$ cat src/rtl/spart_pkg.sv
// Shared types and constants for the SPART receive path: FSM states and the baud divisor helper.
// No logic of its own; latency and backpressure are properties of the modules importing it.
package spart_pkg;

  localparam int BAUD_BASE = 4800;
  localparam int BR_CFG_W  = 2;

  typedef enum logic [2:0] {IDLE, START, DATA, PARITY, STOP, BRK} rx_state_t;

  // Clock cycles per bit for a given baud select.
  function automatic int baud_div(input int clk_hz, input logic [BR_CFG_W-1:0] br);
    return clk_hz / (BAUD_BASE << br);
  endfunction

endpackage

$ cat src/rtl/spart_rx_fifo.sv
// Synchronous FIFO with a registered head; the head appears on rd_data the cycle after the push or pop.
// A push into a full FIFO is dropped unless a pop happens in the same cycle. A pop from an empty FIFO is ignored.
module spart_rx_fifo #(
  parameter int DEPTH = 8,
  parameter int WIDTH = 8
) (
  input  logic                     clk,
  input  logic                     rst_n,
  input  logic                     push,
  input  logic [WIDTH-1:0]         wr_data,
  input  logic                     pop,
  output logic [WIDTH-1:0]         rd_data,
  output logic                     empty,
  output logic                     full,
  output logic [$clog2(DEPTH):0]   count
);

  localparam int AW = $clog2(DEPTH);
  localparam int CW = AW + 1;

  logic [WIDTH-1:0] mem [DEPTH];
  logic [AW-1:0]    wr_ptr, rd_ptr, rd_ptr_n;
  logic [CW-1:0]    count_n;
  logic             do_push, do_pop;

  always_comb begin
    do_pop   = pop && (count != '0);
    do_push  = push && ((count != CW'(DEPTH)) || do_pop);
    rd_ptr_n = rd_ptr + AW'(do_pop);
    count_n  = count + CW'(do_push) - CW'(do_pop);
  end

  assign empty = (count == '0);
  assign full  = (count == CW'(DEPTH));

  always_ff @(posedge clk) begin
    if (do_push) mem[wr_ptr] <= wr_data;
  end

  always_ff @(posedge clk) begin
    if (!rst_n) begin
      wr_ptr  <= '0;
      rd_ptr  <= '0;
      count   <= '0;
      rd_data <= '0;
    end else begin
      wr_ptr <= wr_ptr + AW'(do_push);
      rd_ptr <= rd_ptr_n;
      count  <= count_n;
      // When the new head is the entry being written this cycle, bypass the memory.
      if (count_n != '0)
        rd_data <= (do_push && (wr_ptr == rd_ptr_n)) ? wr_data : mem[rd_ptr_n];
    end
  end

endmodule

$ cat src/rtl/spart_rx_buffered.sv
// Mid-bit sampling UART receiver with RX FIFO; byte on rd_data ~1 cycle after stop sample (+2 sync); full FIFO drops with overrun pulse.
// Optional parity bit enabled by defining SPART_RX_PARITY_EN; otherwise parity_err is tied 0.
module spart_rx_buffered
  import spart_pkg::*;
#(
  parameter int CLK_HZ    = 50_000_000,
  parameter int DATA_BITS = 8,
  parameter int DEPTH     = 8
) (
  input  logic                   clk,
  input  logic                   rst_n,
  input  logic                   rxd,
  input  logic [BR_CFG_W-1:0]    br_cfg,
  input  logic                   rd_en,
  output logic [DATA_BITS-1:0]   rd_data,
  output logic                   empty,
  output logic                   full,
  output logic [$clog2(DEPTH):0] count,
  output logic                   busy,
  output logic                   frame_err,
  output logic                   overrun,
  output logic                   parity_err
);

  localparam int CNT_W = $clog2(CLK_HZ / BAUD_BASE + 1);
  localparam int BIT_W = $clog2(DATA_BITS);

  rx_state_t            state;
  logic                 rxd_m, rxd_s;
  logic [CNT_W-1:0]     div_q, baud_cnt;
  logic [BIT_W-1:0]     bit_cnt;
  logic [DATA_BITS-1:0] shreg, push_dat;
  logic                 push_q, par_bad;
  logic                 tick;

  assign tick = (baud_cnt == div_q - CNT_W'(1));
  assign busy = (state != IDLE);

  always_ff @(posedge clk) begin
    if (!rst_n) begin
      state      <= IDLE;
      rxd_m      <= 1'b1;
      rxd_s      <= 1'b1;
      div_q      <= '0;
      baud_cnt   <= '0;
      bit_cnt    <= '0;
      shreg      <= '0;
      push_dat   <= '0;
      push_q     <= 1'b0;
      par_bad    <= 1'b0;
      frame_err  <= 1'b0;
      overrun    <= 1'b0;
      parity_err <= 1'b0;
    end else begin
      rxd_m      <= rxd;
      rxd_s      <= rxd_m;
      push_q     <= 1'b0;
      frame_err  <= 1'b0;
      parity_err <= 1'b0;
      overrun    <= push_q && full && !rd_en;
      case (state)
        IDLE: begin
          if (!rxd_s) begin
            div_q    <= CNT_W'(baud_div(CLK_HZ, br_cfg));
            baud_cnt <= '0;
            state    <= START;
          end
        end
        START: begin
          // Half a bit in: confirm the start bit, which also centres later samples.
          if (baud_cnt == (div_q >> 1) - CNT_W'(1)) begin
            baud_cnt <= '0;
            bit_cnt  <= '0;
            par_bad  <= 1'b0;
            state    <= rxd_s ? IDLE : DATA;
          end else begin
            baud_cnt <= baud_cnt + CNT_W'(1);
          end
        end
        DATA: begin
          if (tick) begin
            baud_cnt <= '0;
            shreg    <= {rxd_s, shreg[DATA_BITS-1:1]};
            if (bit_cnt == BIT_W'(DATA_BITS - 1)) begin
`ifdef SPART_RX_PARITY_EN
              state <= PARITY;
`else
              state <= STOP;
`endif
            end else begin
              bit_cnt <= bit_cnt + BIT_W'(1);
            end
          end else begin
            baud_cnt <= baud_cnt + CNT_W'(1);
          end
        end
`ifdef SPART_RX_PARITY_EN
        PARITY: begin
          if (tick) begin
            baud_cnt   <= '0;
            par_bad    <= ^{shreg, rxd_s};
            parity_err <= ^{shreg, rxd_s};
            state      <= STOP;
          end else begin
            baud_cnt <= baud_cnt + CNT_W'(1);
          end
        end
`endif
        STOP: begin
          if (tick) begin
            baud_cnt <= '0;
            if (rxd_s) begin
              push_q   <= !par_bad;
              push_dat <= shreg;
              state    <= IDLE;
            end else begin
              frame_err <= 1'b1;
              state     <= BRK;
            end
          end else begin
            baud_cnt <= baud_cnt + CNT_W'(1);
          end
        end
        BRK: begin
          if (rxd_s) state <= IDLE;
        end
        default: state <= IDLE;
      endcase
    end
  end

  spart_rx_fifo #(
    .DEPTH (DEPTH),
    .WIDTH (DATA_BITS)
  ) u_fifo (
    .clk     (clk),
    .rst_n   (rst_n),
    .push    (push_q),
    .wr_data (push_dat),
    .pop     (rd_en),
    .rd_data (rd_data),
    .empty   (empty),
    .full    (full),
    .count   (count)
  );

endmodule

$ cat config.mk
export PLATFORM = asap7
export DESIGN_NAME = spart_rx_buffered
export DESIGN_NICKNAME = d
export VERILOG_FILES = /design/src/rtl/spart_pkg.sv /design/src/rtl/spart_rx_fifo.sv /design/src/rtl/spart_rx_buffered.sv
export SDC_FILE = /design/constraint.sdc
export NUM_CORES = 1
export LEC_CHECK = 0
export BUFFER_PORTS_ARGS = -buffer_cell BUFx2_ASAP7_75t_R
export CAP_MARGIN = 10
export CORE_AREA = 1.5 1.5 22 12
export CORNER = BC
export CTS_CLUSTER_SIZE = 30
export DETAILED_ROUTE_END_ITERATION = 7
export DIE_AREA = 0 0 23.5 13.5
export PLACE_DENSITY = 0.72
export SLEW_MARGIN = 5
export SYNTH_ARGS = -nofsm -noshare
export SYNTH_HDL_FRONTEND = slang
export SYNTH_HIERARCHICAL = 1
export SYNTH_MINIMUM_KEEP_SIZE = 0
export SYNTH_SLANG_ARGS = --single-unit
$ cat constraint.sdc
# times in ps, capacitances in fF
create_clock -name clk -period 375 [get_ports clk]
set_input_delay 75 -clock clk [delete_from_list [all_inputs] [get_ports clk]]
set_output_delay 75 -clock clk [all_outputs]
set_load 2 [all_outputs]
**Word-level counts from Yosys, hierarchy flattened**

Memories as Yosys holds them, arrays and structs flattened. A register that Yosys moved wholly into a read port is not among the register bits.
Index checks and enable logic that the tools add are counted.

- Logic and storage cells: 85
- Input port bits: 6
- Memories: 1
- RAM bits: 64
- Bits in registers: 65

Memory list:

| name | depth | width | read ports | clocked after Yosys merged registers in | write ports | RTL line | text |
|---|---|---|---|---|---|---|---|
| u_fifo.mem | 8 | 8 | 1 | 1 | 1 | spart_rx_fifo.sv:21 | `logic [WIDTH-1:0] mem [DEPTH];` |

- Eq/ne operators: 16
- Multiplexer cells: 20
- Shifts and indexed selects: 1
- Div/mod/pow operators: 1
- Reductions and logical operators: 23
- $add $sub $neg: 8
- Bitwise gates (word level): 1

Operators with widths:

| cell | number |
|---|---|
| 14-bit two-way mux | 3 |
| 14-bit one-hot mux with 3 select lines | 1 |
| 27-bit by 32-bit divider with 32-bit output (first input constant) | 1 |
| 13-bit by 2-bit << shifter with 32-bit output (first input constant) | 1 |
| 3-bit two-way mux | 10 |
| 14-bit equality test | 2 |
| 3-bit one-hot mux with 5 select lines | 1 |
| 14-bit by 1-bit adder with 14-bit output (second input constant) | 1 |
| 2-bit inequality test (second input constant) | 7 |
| 13-bit by 1-bit subtractor with 14-bit output (second input constant) | 1 |
| 14-bit by 1-bit subtractor with 14-bit output (second input constant) | 1 |
| 3-bit equality test (second input constant) | 3 |
| 4-bit AND reduction | 2 |
| 4-bit nonzero test | 2 |
| 3-bit by 1-bit adder with 3-bit output | 2 |
| 3-bit one-hot mux with 2 select lines | 1 |
| 2-bit AND reduction | 3 |
| 3-bit AND reduction | 2 |
| 6-bit AND reduction | 1 |
| 3-bit nonzero test | 2 |
| 4-bit by 1-bit adder with 4-bit output | 1 |
| 4-bit equality test (second input constant) | 1 |
| 1-bit logical AND | 4 |
| 4-bit logical NOT | 1 |
| 13 further kinds | 16 |

**Logic depth before layout (Yosys ltp)**

Gate-level depths: netlist of run 1.

- Word-level depth: 7
- Mapped depth: 15

**Hierarchy**

Netlist of run 1, hierarchy kept.

Modules (own cells, without submodules):

| module | cells each | seq. area each (um^2) | times used | area each (um^2) |
|---|---|---|---|---|
| spart_rx_fifo | 535 | 23.911 | 1 | 66.908 |
| spart_rx_buffered | 375 | 14.580 | 1 | 47.079 |

**Worst setup path after synthesis of run 1**

Ideal clock, no wire load.

- Path type: input -> register
- Start point: input port rd_en
- End point: register u_fifo.rd_data[0], read port of u_fifo.mem
- Setup slack: -0.4 ps
- Path buffers: 3
- Data required time: 359.8 ps
- Arrival time: 360.2 ps
- Stages on the path: 13
- Path through: BUFx3 -> INVx1 -> NOR2x1 -> BUFx2 -> AND2x2 -> FAx1 -> XNOR2x2 -> XNOR2x2 -> OR2x2 -> AOI211x1 -> BUFx4 -> AO21x1 -> OA211x2

- Word-level cells in the longest chain between the ends: 6
- Elaborated cells between the ends (all ways): 7

Ends and longest elaborated chain:

| what | RTL line | text |
|---|---|---|
| from (decl) | spart_rx_buffered.sv:14 | `input logic rd_en,` |
| 1-bit logical AND (*) | spart_rx_fifo.sv:27 | `do_pop = pop && (count != '0);` |
| 1-bit logical OR | spart_rx_fifo.sv:28 | `do_push = push && ((count != CW'(DEPTH)) \|\| do_pop);` |
| 1-bit logical AND | spart_rx_fifo.sv:28 |  |
| 4-bit by 1-bit adder with 4-bit output | spart_rx_fifo.sv:30 | `count_n = count + CW'(do_push) - CW'(do_pop);` |
| 4-bit by 1-bit subtractor with 4-bit output | spart_rx_fifo.sv:30 |  |
| 4-bit nonzero test | spart_rx_fifo.sv:51 | `if (count_n != '0)` |
| to (decl) | spart_rx_fifo.sv:12 | `output logic [WIDTH-1:0] rd_data,` |

Every way passes the cells marked *; elsewhere a longest branch is shown, timed or not.
A chain may end at the register's enable or synchronous reset.

**Worst setup path after layout of run 1**

- Start point: register u_fifo.count[2]
- End point: register u_fifo.rd_data[7], read port of u_fifo.mem

- Word-level cells in the longest chain between the ends: 7
- Elaborated cells between the ends (all ways): 9

Ends and longest elaborated chain:

| what | RTL line | text |
|---|---|---|
| from (decl) | spart_rx_fifo.sv:15 | `output logic [$clog2(DEPTH):0] count` |
| from (signal assigned) | spart_rx_fifo.sv:49 | `count <= count_n;` |
| 4-bit nonzero test | spart_rx_fifo.sv:27 |  |
| 1-bit logical AND | spart_rx_fifo.sv:27 |  |
| 1-bit logical OR | spart_rx_fifo.sv:28 |  |
| 1-bit logical AND | spart_rx_fifo.sv:28 |  |
| 4-bit by 1-bit adder with 4-bit output | spart_rx_fifo.sv:30 |  |
| 4-bit by 1-bit subtractor with 4-bit output | spart_rx_fifo.sv:30 |  |
| 4-bit nonzero test | spart_rx_fifo.sv:51 |  |

Several ways; a longest one is shown, not always the timed one.

==> results_dict.tcl, run 1 <==
set metrics [dict create \
    hold_class "in2reg" \
    n_antenna_cell 0 \
    syn_avg_cell_area_um2 0.125 \
    synth_cells 910 \
    status "finished, final reports clean" \
    area_growth_pct 4.52 \
    drc 0 \
    synth_largest_area_cell "DFFHQNx1" \
    cts_resized 0 \
    viasPerCell 8.16 \
    setup_tns_ps 0 \
    tightest_slew_ps 131 \
    portBuffers 22 \
    fp-row-count 38 \
    die_height_um 13.5 \
    clkSlewWorstSetupHoldPaths_ps 12 \
    drt-total-wl_mm 2.34 \
    min_period_ps 348 \
    synth_nets 917 \
    path_max_fanout 22 \
    grt_usage_pct 9.02 \
    worst_ep_arrival_time_ps 406 \
    fmax_mhz 2880 \
    p_clk_share_pct 34.4 \
    ir_drop_mv 7.22 \
    synth_adder_area_share_pct 0.179 \
    clk_latency_ps 63 \
    yosysSeqAreaShare_pct 33.8 \
    crit_path_start_kind "register" \
    skew_ps 3.42 \
    synth-compound-area-share_pct 24.7 \
    placedCellCount 950 \
    endpoint_kind "register" \
    synth_xor_area_share_pct 5.24 \
    instances_no_fill 982 \
    cts_setup_buffers 0 \
    cts.hold.buffers_added 0 \
    synth_ff_type "DFFHQNx1" \
    routabilityCongestion 0.607 \
    layout-drive-gt1-share_pct 31.0 \
    initial_core_util_pct 54.3 \
    relSlewSlack_pct 59.1 \
    vias 8011 \
    coreArea_um2 210 \
    ys_warn_count 33 \
    slew_viol_final 0 \
    cts-buffers-inserted 17 \
    clockBufferDepth 2 \
    yosysMostFrequentCell "DFFHQNx1" \
    finalCritPeriodShare_pct 92.7 \
    hold_viol_final 0 \
    synthArstFlopShare_pct 0 \
    cp.required_ps 434 \
    grt-ovfl-total 0 \
    io_pins 24 \
    combinationalPowerShare_pct 33.6 \
    grt_pass1_wl_mm 3.63 \
    yosysUniqueCellTypes 52 \
    grt_pass1_vias 6803 \
    synth_commonest_cells "DFFHQNx1, AO21x1, NOR2x1, INVx1, BUFx2" \
    switching_power_mw 0.584 \
    die_w_um 23.5 \
    firstDrtPassIters 4 \
    die-area_um2 317 \
    crit_type "reg2reg" \
    finalSetupViolCount 0 \
    drv_cap 0 \
    cts_htree_levels 4 \
    p_leak_nw 80.2 \
    yosys.area.top_type_share_pct 33.8 \
    synth_area_leaders "DFFHQNx1, AO21x1, NOR2x1" \
    cts_sinks 132 \
    grt_max_degree 35 \
    synth_comb_area_leader "simple AND/OR/NAND/NOR gates" \
    dp_slack_ps 34.5 \
    hpwl_mm 1.68 \
    syn_area_um2 114 \
    setup_ws_ps 27.5 \
    postRouteAntennaNets 0 \
    nFillCells 1083 \
    synthSimpleGateAreaFrac_pct 27.4 \
    p_sw_share_pct 30.9 \
    rsz0062_at_grt "false" \
    layout.nets 900 \
    drt_iter0_markers 245 \
    pwr-share-seq_pct 31.9 \
    power.density_nw_per_um2 15800 \
    cts-root-buf "BUFx4" \
    wire_per_inst_um 2.38 \
    cts_tree "done" \
    synth-seq-cells 132 \
    internal_power_mw 1.30 \
]
-- metal layers --
layer	track usage [%]	up-vias	routed length, µm
M1	-	3113	-
M2	26.5	4272	1130
M3	12.8	587	841
M4	3.48	37	327
M5	1.79	2	33
M6	0	0	3
M7	0	-	0
-- layout by cell type, fill, tap and decap left out, types with 3 or more instances in the layout --
| cell type | instances |
|---|---|
| AOI211x1 | 11 |
| OA21x2 | 31 |
| DFFHQNx1 | 132 |
| OA31x2 | 4 |
| OA22x2 | 18 |
| NAND2x1 | 44 |
| XOR2x2 | 11 |
| XNOR2x1 | 3 |
| INVx1 | 78 |
| BUFx10 | 16 |
| OR5x1 | 7 |
| AND2x2 | 34 |
| OR4x1 | 22 |
| AND2x4 | 4 |
| BUFx24 | 3 |
| XNOR2x2 | 23 |
| NOR2x1 | 86 |
| OR3x1 | 50 |
| AOI21x1 | 7 |
| BUFx2 | 22 |
| OAI21x1 | 8 |
| AND3x2 | 6 |
| OR2x2 | 15 |
| NOR3x1 | 3 |
| INVx3 | 3 |
| AND4x1 | 15 |
| BUFx3 | 16 |
| NAND3x1 | 4 |
| AND3x1 | 30 |
| AO32x1 | 6 |
| OA211x2 | 48 |
| AO21x1 | 112 |
| INVx5 | 6 |
-- through the flow --
step / power, mW / hold slack (ps) / area (µm²) / utilization, %
4_1_cts: 1.89 / 21.6 / 119 / 56.7
5_1_grt: 1.94 / 20.8 / 119 / 56.7
3_3_place_gp: 1.25 / 31.0 / 113 / 53.8
3_5_place_dp: 1.25 / 30.7 / 113 / 53.8
2_1_floorplan: 1.19 / 30.4 / 114 / -
6_report: 1.89 / 25.5 / 119 / 56.7
-- power by group through the flow --
stage	clock (mW)	sequential (mW)	combinational [mW]
detailed placement	0	0.619	0.630
global route	0.676	0.603	0.664
finish	0.650	0.602	0.635
CTS	0.656	0.602	0.632
global placement	0	0.620	0.629
floorplan	0	0.611	0.579
-- logic make-up after synthesis --
| logic type | Yosys count |
|---|---|
| buf+inv | 154 |
| xor+xnor | 37 |
| fa+ha+maj | 1 |
| flops | 132 |
| other cells | 1 |
| simple gates | 330 |
| compound gates | 255 |
-- critical path: stages, from the launching register on --
cell      delay [ps]
DFFHQNx1          53
AND3x4            33
NAND2x2           17
INVx4             21
NOR2x1            14
AND2x2            20
FAx1              15
XNOR2x2           25
XNOR2x2           25
OR2x2             17
AOI211x1          12
BUFx3             28
NOR2x1            14
AO32x1            23
AO21x1            16
-- flip-flops by register name, indices dropped and copies added, names as in the netlist, 3 cells and up --
signal          count
div_q               9
shreg               8
u_fifo/mem         64
u_fifo/wr_ptr       3
push_dat            8
u_fifo/count        4
bit_cnt             3
u_fifo/rd_data      8
baud_cnt           14
u_fifo/rd_ptr       3
state               3
-- layout make-up --
class                   count  area [µm²]  area share (%)
clock buffers              22        5.03            4.22
clock inverters            10        1.15           0.967
inverters                  79        3.50            2.94
multi-input cells         623        65.6            55.0
flip-flops and latches    132        38.5            32.3
well taps                  76        2.22            1.86
tie cells                   1      0.0437          0.0367
repair buffers             39        3.15            2.64
-- worst paths after layout --
kind,end,depth (start not counted),slack (ps),start
max,u_fifo/rd_data[7],14,27,u_fifo/count[2]
min,rxd_m,2,26,rxd
max reg2reg,u_fifo/rd_data[7],14,27,u_fifo/count[2]
min reg2reg,rxd_s,1,32,rxd_m
No activity file was read; power rests on OpenSTA's default activity.
==> inputs of run 2 (changes only) <==
Settings changed: CORE_AREA 1.5 1.5 22 12 to 1.5 1.5 16.9 23.2, DIE_AREA 0 0 23.5 13.5 to 0 0 18.4 24.7, MAX_ROUTING_LAYER set to M5, PLACE_DENSITY 0.72 to 0.49.
==> results_dict.tcl, run 2 (synthesis results as in run 1) <==
set metrics [dict create \
    skew_ps 4.97 \
    endpoint_kind "register" \
    regToRegStartpoint "div_q[4]" \
    cp.required_ps 427 \
    instances_no_fill 1064 \
    layout.nets 900 \
    drc 0 \
    cts-buffers-inserted 17 \
    relSlewSlack_pct 59.4 \
    die_w_um 18.4 \
    wire_per_inst_um 2.38 \
    layout-drive-gt1-share_pct 31.0 \
    crit_type "reg2reg" \
    ir_drop_mv 6.12 \
    grt_pass1_vias 7052 \
    clockBufferDepth 2 \
    power.density_nw_per_um2 17200 \
    coreArea_um2 327 \
    rsz0062_at_grt "false" \
    crit_path_start_kind "register" \
    grt-ovfl-total 0 \
    die-area_um2 454 \
    final_common_cell "DFFHQNx1" \
    cts_sinks 132 \
    firstDrtPassIters 4 \
    portBuffers 22 \
    clk_latency_ps 60 \
    clkSlewWorstSetupHoldPaths_ps 10 \
    vias 7624 \
    cts.hold.buffers_added 0 \
    grt_pass1_wl_mm 3.86 \
    die_height_um 24.7 \
    cts_htree_levels 4 \
    area_growth_pct 8.61 \
    finalCritPeriodShare_pct 91.2 \
    crit_start "div_q[4]" \
    hpwl_mm 1.80 \
    final_area_um2 124 \
    dpl_cell_area_um2 115 \
    fmax_mhz 2920 \
    initial_core_util_pct 34.8 \
    hold_viol_final 0 \
    hold_class "in2reg" \
    post-route-util_pct 37.8 \
    status "finished, final reports clean" \
    slew_viol_final 0 \
    top_register "u_fifo/mem" \
    cts_setup_buffers 0 \
    placedCellCount 1032 \
    dp_slack_ps 30.5 \
    postRouteAntennaNets 0 \
    setup_tns_ps 0 \
    cts_tree "done" \
    drt-total-wl_mm 2.54 \
    final_cell_mix "DFFHQNx1, AO21x1, NOR2x1, INVx1, OR3x1" \
    drv_cap 0 \
    min_from "rxd" \
    worst_ep_arrival_time_ps 394 \
    grt_max_degree 43 \
    viasPerCell 7.17 \
    cts-root-buf "BUFx8" \
    io_pins 24 \
    drt_iter0_markers 153 \
    fp-row-count 79 \
    grt_usage_pct 8.75 \
    setup_ws_ps 33.1 \
    tightest_slew_ps 130 \
    path_max_fanout 16 \
    n_antenna_cell 0 \
    min_period_ps 342 \
    total_power_mw 2.13 \
    nFillCells 1628 \
    cts_resized 0 \
    p_leak_nw 82.6 \
    routabilityCongestion 0.638 \
    top_regs "u_fifo/mem: 64 flops, baud_cnt: 14 flops, div_q: 9 flops" \
    timing.hold.ws_ps 29.7 \
    largest_register_ffs 64 \
    finalSetupViolCount 0 \
]
## run 2: worst paths after layout
| path | end | slack, ps | depth (start not counted) |
|---|---|---|---|
| setup / recovery | baud_cnt[13] | 33 | 9 |
| hold reg to reg | rxd_s | 31 | 1 |
| setup reg to reg | baud_cnt[13] | 33 | 9 |
| hold / removal | rxd_m | 30 | 2 |
## run 2: cell type report
| type | count | area (µm²) | share of cell area [%] |
|---|---|---|---|
| clock buffers | 26 | 7.74 | 6.25 |
| multi-input cells | 623 | 65.6 | 53.0 |
| clock inverters | 6 | 0.714 | 0.577 |
| repair buffers | 39 | 3.15 | 2.54 |
| tie cells | 1 | 0.0437 | 0.0353 |
| flip-flops and latches | 132 | 38.5 | 31.1 |
| inverters | 79 | 3.50 | 2.83 |
| well taps | 158 | 4.61 | 3.72 |
## run 2: power breakdown
part | switching [mW] | internal [mW]
sequential | 0.0234 | 0.579
clock | 0.272 | 0.603
combinational | 0.315 | 0.336
## run 2: critical path, stage by stage (launching register included)
cell      delay (ps)
DFFHQNx1          61
AND5x2            48
AND3x1            29
XNOR2x2           28
OA211x2           24
OR4x2             48
AO21x1            24
OA21x2            26
BUFx3             23
AND2x4            16
## run 2: layer usage
metal  global-route usage (%)  up-vias  routed length, µm
M6                          -        0                  0
M2                       13.5     4268                999
M5                       1.73        0                 49
M3                       15.6      213               1410
M1                          -     3113                  -
M4                       1.42       30                 76
M7                          -        -                  0
